$ cat config.mk
export PLATFORM = asap7
export DESIGN_NAME = ula
export DESIGN_NICKNAME = d
export VERILOG_FILES = /design/src/rtl/ula.sv
export SDC_FILE = /design/constraint.sdc
export NUM_CORES = 1
export LEC_CHECK = 0
export BUFFER_PORTS_ARGS = -buffer_cell BUFx2_ASAP7_75t_R
export CORE_AREA = 2 2 6.1 6.3
export CORNER = BC
export DETAILED_ROUTE_END_ITERATION = 6
export DIE_AREA = 0 0 8.1 8.3
export PLACE_DENSITY_LB_ADDON = 0.15
export SETUP_SLACK_MARGIN = 2.0
export SYNTH_ARGS = -nofsm -noshare
export SYNTH_HDL_FRONTEND = slang
export SYNTH_SLANG_ARGS = --single-unit
$ cat constraint.sdc
# times in ps, capacitances in fF
create_clock -name clk -period 80 [get_ports clk]
set_input_delay 16 -clock clk [delete_from_list [all_inputs] [get_ports clk]]
set_output_delay 16 -clock clk [all_outputs]
set_load 1 [all_outputs]
$ cat src/rtl/ula.sv
// Registered AND/OR/ADD slice with an op-selected result; one cycle latency,
// one operation per cycle, no flow control (never stalls).
module ula #(
  parameter int WIDTH = 1
) (
  input  logic             clk,
  input  logic             rst,
  input  logic [WIDTH-1:0] a,
  input  logic [WIDTH-1:0] b,
  input  logic             op,
  output logic [WIDTH-1:0] z,
  output logic [WIDTH-1:0] y0,
  output logic [WIDTH-1:0] y1,
  output logic [WIDTH-1:0] y2
);

  logic [WIDTH-1:0] and_res;
  logic [WIDTH-1:0] or_res;
  logic [WIDTH-1:0] add_res;

  always_comb begin
    and_res = a & b;
    or_res  = a | b;
    add_res = a + b;
  end

  // z selects from the unregistered results so it lines up with y0/y1 in the same cycle.
  always_ff @(posedge clk) begin
    if (rst) begin
      z  <= '0;
      y0 <= '0;
      y1 <= '0;
      y2 <= '0;
    end else begin
      z  <= op ? or_res : and_res;
      y0 <= and_res;
      y1 <= or_res;
      y2 <= add_res;
    end
  end

endmodule

-- Word-level counts from Yosys, hierarchy flattened
Index checks and enable logic that the tools add are counted.
- add/subtract/negate cells: 1
- bitwise operators: 2
- muxes and demuxes: 1
- operator list (operator ; count):
    1-bit adder ; 1
    1-bit bitwise AND ; 1
    1-bit 2-to-1 mux ; 1
    1-bit bitwise OR ; 1
- register bits after elaboration: 4
- output and inout bits: 4

-- Depth between registers and ports, before layout
Gate-level depths: netlist (run 1).
- depth after elaboration: 2
- mapped depth: 2

-- Worst setup path after synthesis (run 1)
No wires, ideal clock.
- path kind: input port to flip-flop
- start: input port b
- end: register z
- path slack: 19.7 ps
- data required time: 65.1 ps
- arrival: 45.4 ps
- buffers on the path: 0
- stages on the path: 2
- cells stage by stage: MAJx2 AND2x4
- word-level cells in the longest chain between the ends: 2
- RTL lines (element ; RTL line ; text):
    start, declared ; 9 ; input logic [WIDTH-1:0] b,
    1-bit bitwise AND or 1-bit bitwise OR (tied branches) ; 22, 23 ;
    1-bit 2-to-1 mux * ; 35 ; z <= op ? or_res : and_res;
    end signal, assigned ; 35 ;
    end, declared ; 11 ; output logic [WIDTH-1:0] z,
Every way passes the cells marked *; elsewhere a longest branch is shown, timed or not.
A chain may end at the register's enable or synchronous reset.

-- Worst setup path in the final report (run 1)
- start: register z
- end: output port z
No word-level cell between the ends.

==> results.md, run 1 <==
* Status: finished with violations
* Failing checks: setup timing
* Yosys top cell area share at between 50 and 60%
* Layout fillers at just over 80
* Die area at between 60 and 70 sq um
* Hold Vio Cnt, Final at 0
* Fin nets at 34
* Synth Instances at 15
* Seq/Total Area, Yosys at 55.2%
* Total Wirelength at just over 40 microns
* Die Y at slightly above 8 microns
* CTS tree: built
* ANT nets after route at 0
* Die X-Extent at slightly above 8 microns
* Tot GR Track Use at less than 1%
* Vias in the first global route at between 100 and 150
* Root buffer cell: BUFx2
* Synth Warn # at 1
* Pwr/cell area at between 40000 and 50000 nW/um^2
* Minimum clock period at 94.2 ps
* Ant diodes at 0
* Placed insts at between 50 and 60
* Path type of the worst setup path: flip-flop to output port
* Library cells used by synthesis at 8
* Arrival @ worst endpoint at between 70 and 80 ps
* # DRC at 0
* Std cell rows at 15
* Maximum vdd drop at 7.26 mV
* Placement Setup Slack at between 0.1 and 0.15 ps
* DR vias at ~150
* H-tree depth at 1
* Cell area after synthesis at around 2.1 sq um
* Total global routing overflow at 0
* Layout cell share with drive strength beyond 1 at 59.3%
* Reg clk slew, reported paths at ~6.8 ps
* Largest net degree at the start of global routing at 5
* Critical path destination: z
* Final Cycle Share at 118%
* CP endpoint kind: output port
* Layout overhead on the synthesized area at 86.2%
* CTS resizes at 4
* Final-report setup violation count at 4
* Final Cell Area at 3.94 sq um
* Mean Syn Cell Area at between 0.1 and 0.15 sq um
* # Post-CTS Setup Buffers at 0
* Initial DRC count at 0
* Max-cap check violation count at 0
* Achievable frequency at roughly 11000 MHz
* First-pass GRT wire length at approximately 66 microns
* Hold-fix buffers at CTS at 0
* Port buffer count at 8
* Launching element of the worst setup path: z
* Top Ports at 9
* Synth area leaders: DFFHQNx1 (55%), INVx1 (10%), XOR2x1 (8.3%), AND2x4 (6.9%), MAJx2 (6.2%)
* # clock sinks at 4
* Leading area contributor after synthesis: DFFHQNx1
* WL per Instance at approximately 0.7 microns
* GPL Wtd Cong at ~0.47
* Number of vias per cell at between 2 and 3
* Hold Crit Class: primary input to flip-flop
* CTS buffer count at 3
* First drt pass iteration count at 1
* Initial cell density of the core at between 10% and 20%
* Clock Tree Buf Depth at 2
* Post-DP Area at ~3.7 sq um
* Critical path required time at about 64 ps
* Tightest Pin Transition at approximately 21 ps
* Leakage power total at a little over 0.002 uW
* Slew margin rel. at between 90 and 100%
* Critical Path Source Type: flip-flop
* Post-Syn Nets at 20
* Post-layout util at 24.3%
* Final WS setup at -14.2 ps
* Yosys reg bits at 4
* Floorplan Core Area at 16.2 sq um
* Crit-path max FO at 1
* Finished Layout Cells at 57
* Max Slew Vio Count at 0
* RSZ-0062 raised after global routing: true
## how the worst min path moves through the flow
stage	startpoint	endpoint	slack, ps	depth (start not counted)
2_1_floorplan	a	y0	15	1
3_3_place_gp	a	y0	34	2
3_5_place_dp	a	y0	34	2
4_1_cts	a	y0	7	2
5_1_grt	a	y0	8	2
6_report	a	y0	8	2
## kinds of logic after synthesis
group                      Yosys count  share of synthesized area, %
xor gates and xnor gates             1                          8.28
and+or+nand+nor                      3                          15.2
AOI/OAI and AO/OA                    1                          4.83
DFF                                  4                          55.2
buffers and inverters                5                          10.3
adders and majority gates            1                          6.21
## report_power, final
part / internal (uW) / total (uW) / switching [uW]
logic: 19.4 / 30.5 / 11.1
registers: 80.6 / 81.9 / 1.31
clock network: 49.2 / 77.0 / 27.8
total: 149 / 189 / 40.2
## layout by cell type (no fill, tap or decap)
cell type,count
AND2x2,1
AND2x4,1
AND3x1,1
BUFx2,7
BUFx3,5
DFFHQNx1,4
INVx1,5
MAJx2,1
OA21x2,1
XOR2x1,1
## routing by layer
metal / track usage [%] / wire [microns]
M2: 1.50 / 18
M3: 0.789 / 8
M4: 1.08 / 8
M5: 1.43 / 6
M6: 0 / 0
M7: 0 / 0
## per-stage QoR
step	hold WS [ps]	TNS, ps	total power, uW
2_1_floorplan	15.5	0	97.5
3_3_place_gp	33.8	0	112
3_5_place_dp	34.0	0	112
4_1_cts	7.37	-60.2	191
5_1_grt	7.57	-68.5	196
6_report	7.88	-56.2	189
## synthesized netlist by cell type (all sizes together)
cell and n:
AND2 2, AND3 1, DFFHQN 4, INV 5, MAJ 1, OA21 1, XOR2 1
## state kept, by name, indices dropped and copies added, names as in the netlist
register	cells
y2	1
y0	1
y1	1
z	1
## worst max-delay path, cell delays in order (launching register included)
cell and delay, ps:
DFFHQNx1 34, INVx1 6, BUFx3 13
## area by class of cell
class | instances | area, sq um | share of cell area (%)
tap | 30 | 0.875 | 22.2
sequential | 4 | 1.17 | 29.6
clock buffer | 3 | 0.219 | 5.56
timing repair buffer | 9 | 0.729 | 18.5
inverter | 5 | 0.219 | 5.56
multi-input combinational | 6 | 0.729 | 18.5
Note: power is estimated with default switching activity, not from simulation.
==> inputs of run 2 (changes only) <==
- CELL_PAD_IN_SITES_DETAIL_PLACEMENT: default -> 1
- CELL_PAD_IN_SITES_GLOBAL_PLACEMENT: default -> 2
==> run 2 against run 1 <==
Net effect:
- the flow still finishes with violations (setup timing)
- sequential power about the same
- utilization unchanged
- fmax increased by 0.15%
- critical endpoint unchanged
- largest cell class unchanged
==> results.md, run 2 (synthesized netlist as in run 1, its figures left out) <==
* Fin nets at 34 (unchanged)
* Layout fillers at 92 (+11%)
* Tot GR Track Use at 0.877% (-0.031 points)
* Initial DRC count at 6 (+6)
* Slew margin rel. at 93.4% (about the same)
* Finished Layout Cells at 57 (unchanged)
* Minimum clock period at 94.0 ps (-0.141 ps)
* Pwr/cell area at 48100 nW/um^2 (about the same)
* # DRC at 0 (unchanged)
* Vias in the first global route at 145 (+1.4%)
* Commonest non-fill, non-tap cells in the layout: BUFx2 (7), INVx1 (5), BUFx3 (5), DFFHQNx1 (4)
* # Post-CTS Setup Buffers at 0 (unchanged)
* Initial cell density of the core at 13.1% (unchanged)
* Total Power at 189 uW (about the same)
* Slowest CP cell: DFFHQNx1
* Die Y at 8.30 microns (unchanged)
* H-tree depth at 1 (unchanged)
* Layout overhead on the synthesized area at 86.2% (unchanged)
* Hold-fix buffers at CTS at 0 (unchanged)
* CP endpoint kind: output port
* Hold depth at 2 (unchanged)
* Total global routing overflow at 0 (unchanged)
* FF+latch area at 1.17 sq um (unchanged)
* GPL Wtd Cong at 0.477 (+0.48%)
* Placed insts at 54 (unchanged)
* Root buffer cell: BUFx2
* Total Wirelength at 41 microns (unchanged)
* Tightest Pin Transition at 21.0 ps (+0.194 ps)
* Die area at 67.2 sq um (unchanged)
* Number of vias per cell at 2.30 (-11%)
* Crit path cell chain: INVx1 -> BUFx3
* Reg clk slew, reported paths at 7 ps (about the same)
* Most common cell after layout, fill and taps aside: BUFx2
* Largest net degree at the start of global routing at 5 (unchanged)
* WL per Instance at 0.719 microns (unchanged)
* Std cell rows at 15 (unchanged)
* Combined buffer and inverter count along the critical path at 2 (unchanged)
* Leakage power total at 0.00205 uW (unchanged)
* Layout cell share with drive strength beyond 1 at 59.3% (unchanged)
* RSZ-0062 raised after global routing: true
* Hold Vio Cnt, Final at 0 (unchanged)
* Final Cell Area at 3.94 sq um (unchanged)
* Achievable frequency at 10600 MHz (+0.15%)
* Top Ports at 9 (unchanged)
* Slowest stage delay, CP at 34 ps (about the same)
* Multi-input gate area at 0.729 sq um (unchanged)
* Floorplan Core Area at 16.2 sq um (unchanged)
* DR vias at 131 (-11%)
* Clock Tree Buf Depth at 2 (unchanged)
* Final WS setup at -14.0 ps (+0.141 ps)
* Hold endpoint: y0
* Critical Path Source Type: flip-flop
* HP Start: a
* Critical path required time at 64 ps (about the same)
* Die X-Extent at 8.10 microns (unchanged)
* CTS resizes at 4 (unchanged)
* Post-DP Area at 3.66 sq um (unchanged)
* Path type of the worst setup path: flip-flop to output port
* Cell family with most CP delay: flip-flops
* Port buffer count at 8 (unchanged)
* First drt pass iteration count at 2 (+1)
* Failing checks: setup timing
* Final-report setup violation count at 4 (unchanged)
* Status: finished with violations
* Max Slew Vio Count at 0 (unchanged)
* Crit-path max FO at 1 (unchanged)
* Final Cycle Share at 118% (-0.18 points)
* # clock sinks at 4 (unchanged)
* Ant diodes at 0 (unchanged)
* Maximum vdd drop at 6.48 mV (-11%)
* CTS buffer count at 3 (unchanged)
* CTS tree: built
* Arrival @ worst endpoint at 78 ps (about the same)
* First-pass GRT wire length at 62 microns (-6.1%)
* Hold Crit Class: primary input to flip-flop
* ANT nets after route at 0 (unchanged)
* CP Depth at 2 (unchanged)
* Max-cap check violation count at 0 (unchanged)
run 2: cell counts in the layout (fill, tap and decap cells not counted):
No cell type changed its count.
run 2: per-layer routing:
| layer | routed length [microns] | global-route usage [%] | vias up |
|---|---|---|---|
| M7 | 0 | 0 | - |
| M6 | 0 | 0 | 0 |
| M5 | 3 | 1.68 | 0 |
| M4 | 11 | 0.900 | 1 |
| M3 | 11 | 0.836 | 9 |
| M2 | 15 | 1.24 | 55 |
| M1 | - | - | 66 |
run 2: cell type report:
type                            instances  share of cell area [%]
Multi-Input combinational cell          6                    18.5
Sequential cell                         4                    29.6
Tap cell                               30                    22.2
Inverter                                5                    5.56
Timing Repair Buffer                    9                    18.5
Clock buffer                            3                    5.56
run 2: worst max path at each step:
| stage | end | startpoint |
|---|---|---|
| after floorplan | z | b |
| after global placement | z | b |
| after detailed placement | z | b |
| after CTS | z | z |
| after global routing | y1 | y1 |
| final | z | z |
run 2: where the power goes:
part	switching (uW)	total, uW	internal, uW
Combinational	11.1	30.5	19.4
Clock	27.8	77.0	49.2
Sequential	1.26	81.9	80.6
run 2: metrics by stage:
step	hold slack (ps)	utilization, %	setup WS [ps]	setup TNS, ps
3_3_place_gp	34.0	22.6	0.0946	0
6_report	7.41	24.3	-14.0	-55.9
4_1_cts	7.49	24.3	-15.0	-59.5
3_5_place_dp	34.2	22.6	-0.0806	-0.0806
5_1_grt	7.58	24.3	-16.3	-64.4
2_1_floorplan	15.5	-	19.7	0
==> inputs of run 3 (changes only) <==
- clock period: 80 -> 120 ps (I/O delays scaled with it)
==> run 3 against run 2 <==
Net effect:
- the run now ends clean
- non-clock buffer count fell by 1
- combinational power is 41% lower
- sequential power decreased by 33%
- die area stayed put
- first-iteration DRC count shrank 100%
- clock power down 34%
- setup slack improved by 32 ps
- final cell count down 1.8%
- largest cell class unchanged
==> results.md, run 3 (synthesized netlist as in run 1, its figures left out) <==
* Setup tns final at 0 ps (+55.9 ps)
* Achievable frequency at approximately 9800 MHz
* Final Cycle Share at roughly 85%
* # clock sinks at 4 (unchanged)
* ANT nets after route at 0 (unchanged)
* Layout cell share with drive strength beyond 1 at 57.7% (-1.6 points)
* CTS tree: built
* Maximum vdd drop at 4.31 mV (-34%)
* Layout overhead on the synthesized area at 79.3%
* Die Y at 8.30 microns (unchanged)
* Initial cell density of the core at 13.1% (unchanged)
* WL per Instance at 0.732 microns (+1.8%)
* Crit-path max FO at 1 (unchanged)
* Final WS setup at 17.5 ps (+31.5 ps)
* Ant diodes at 0 (unchanged)
* Die X-Extent at 8.10 microns (unchanged)
* Slowest stage delay, CP at 34 ps (about the same)
* Critical Path Source Type: flip-flop
* Initial DRC count at 0 (-6)
* Reg clk slew, reported paths at 7 ps (about the same)
* Pwr/cell area at 32600 nW/um^2 (-32%)
* Path type of the worst setup path: flip-flop to output port
* Leakage power total at 0.00189 uW (-7.8%)
* # DRC at 0 (unchanged)
* Final-report setup violation count at 0 (-4)
* CTS resizes at 0 (-4)
* # Post-CTS Setup Buffers at 0 (unchanged)
* HP Start: a
* Slowest CP cell: DFFHQNx1
* Hold Vio Cnt, Final at 0 (unchanged)
* Total Wirelength at 41 microns (unchanged)
* GPL Wtd Cong at 0.474 (-0.78%)
* Hold Crit Class: primary input to flip-flop
* Post-DP Area at 3.57 sq um (-2.4%)
* Number of vias per cell at 2.46 (+7.2%)
* Std cell rows at 15 (unchanged)
* Clock Tree Buf Depth at 2 (unchanged)
* Status: finished clean
* Total Power at 124 uW (-35%)
* Hold-fix buffers at CTS at 0 (unchanged)
* Die area at 67.2 sq um (unchanged)
* Port buffer count at 8 (unchanged)
* Commonest non-fill, non-tap cells in the layout: BUFx2 (11), INVx1 (5), DFFHQNx1 (4)
* H-tree depth at 1 (unchanged)
* Slew margin rel. at 93.3% (about the same)
* Top Ports at 9 (unchanged)
* Hold depth at 2 (unchanged)
* Total global routing overflow at 0 (unchanged)
* Crit path cell chain: INVx1 -> BUFx2
* Largest net degree at the start of global routing at 5 (unchanged)
* Placement Setup Slack at 30.5 ps (+30.6 ps)
* Fin nets at 33 (-2.9%)
* First-pass GRT wire length at 70 microns (+13%)
* Floorplan Core Area at 16.2 sq um (unchanged)
* Tot GR Track Use at 0.950% (+0.073 points)
* CTS buffer count at 3 (unchanged)
* Root buffer cell: BUFx2
* Final Cell Area at 3.79 sq um (-3.7%)
* Vias in the first global route at 155 (+6.9%)
* DR vias at 138 (+5.3%)
* Hold endpoint: y0
* Max Slew Vio Count at 0 (unchanged)
* Post-layout util at 23.4% (-0.90 points)
* Tightest Pin Transition at 21.3 ps (+0.257 ps)
* Critical path required time at 96 ps (+32 ps)
* CP endpoint kind: output port
* Minimum clock period at 103 ps
* Arrival @ worst endpoint at 79 ps (about the same)
* First drt pass iteration count at 1 (-1)
* Most common cell after layout, fill and taps aside: BUFx2
* Max-cap check violation count at 0 (unchanged)
* RSZ-0062 raised after global routing: false
* Layout fillers at 94 (+2.2%)
==> run 3: final cells by class <==
class                      count  area (sq um)  area share [%]
clock buffer                   3         0.219            5.77
tap                           30         0.875            23.1
sequential                     4          1.17            30.8
inverter                       5         0.219            5.77
multi-input combinational      6         0.729            19.2
timing repair buffer           8         0.583            15.4
==> run 3: power by group <==
| group | switching, uW | total [uW] | leakage (uW) | internal (uW) |
|---|---|---|---|---|
| sequential | 0.834 | 54.6 | 0.000637 | 53.7 |
| clock | 18.3 | 51.1 | 0.000130 | 32.8 |
| combinational | 7.07 | 18.1 | 0.00113 | 11.0 |
==> run 3: worst max-delay path by stage <==
| stage | from | endpoint | slack [ps] | depth (start not counted) |
|---|---|---|---|---|
| floorplan | b | z | 52 | 2 |
| global placement | b | z | 31 | 3 |
| detailed placement | b | z | 30 | 3 |
| CTS | y1 | y1 | 16 | 2 |
| global route | y2 | y2 | 14 | 2 |
| finish | z | z | 17 | 2 |
==> run 3: routing by layer <==
metal / vias up / wire, microns / track usage, %
M7: - / 0 / 0
M6: 0 / 0 / 0
M5: 0 / 5 / 1.68
M4: 4 / 12 / 1.20
M3: 14 / 8 / 0.836
M2: 56 / 14 / 1.35
M1: 64 / - / -
==> run 3: stage by stage <==
stage          hold WS [ps]  cells
2_1_floorplan          23.5     15
3_3_place_gp           42.0     53
3_5_place_dp           42.5     53
4_1_cts                15.8     56
5_1_grt                16.1     56
6_report               15.7     56
==> run 3: worst max-delay path, delay by kind of cell (launching register included) <==
kind / cells / cell delay [ps]
buffers and inverters: 2 / 19
DFF: 1 / 34
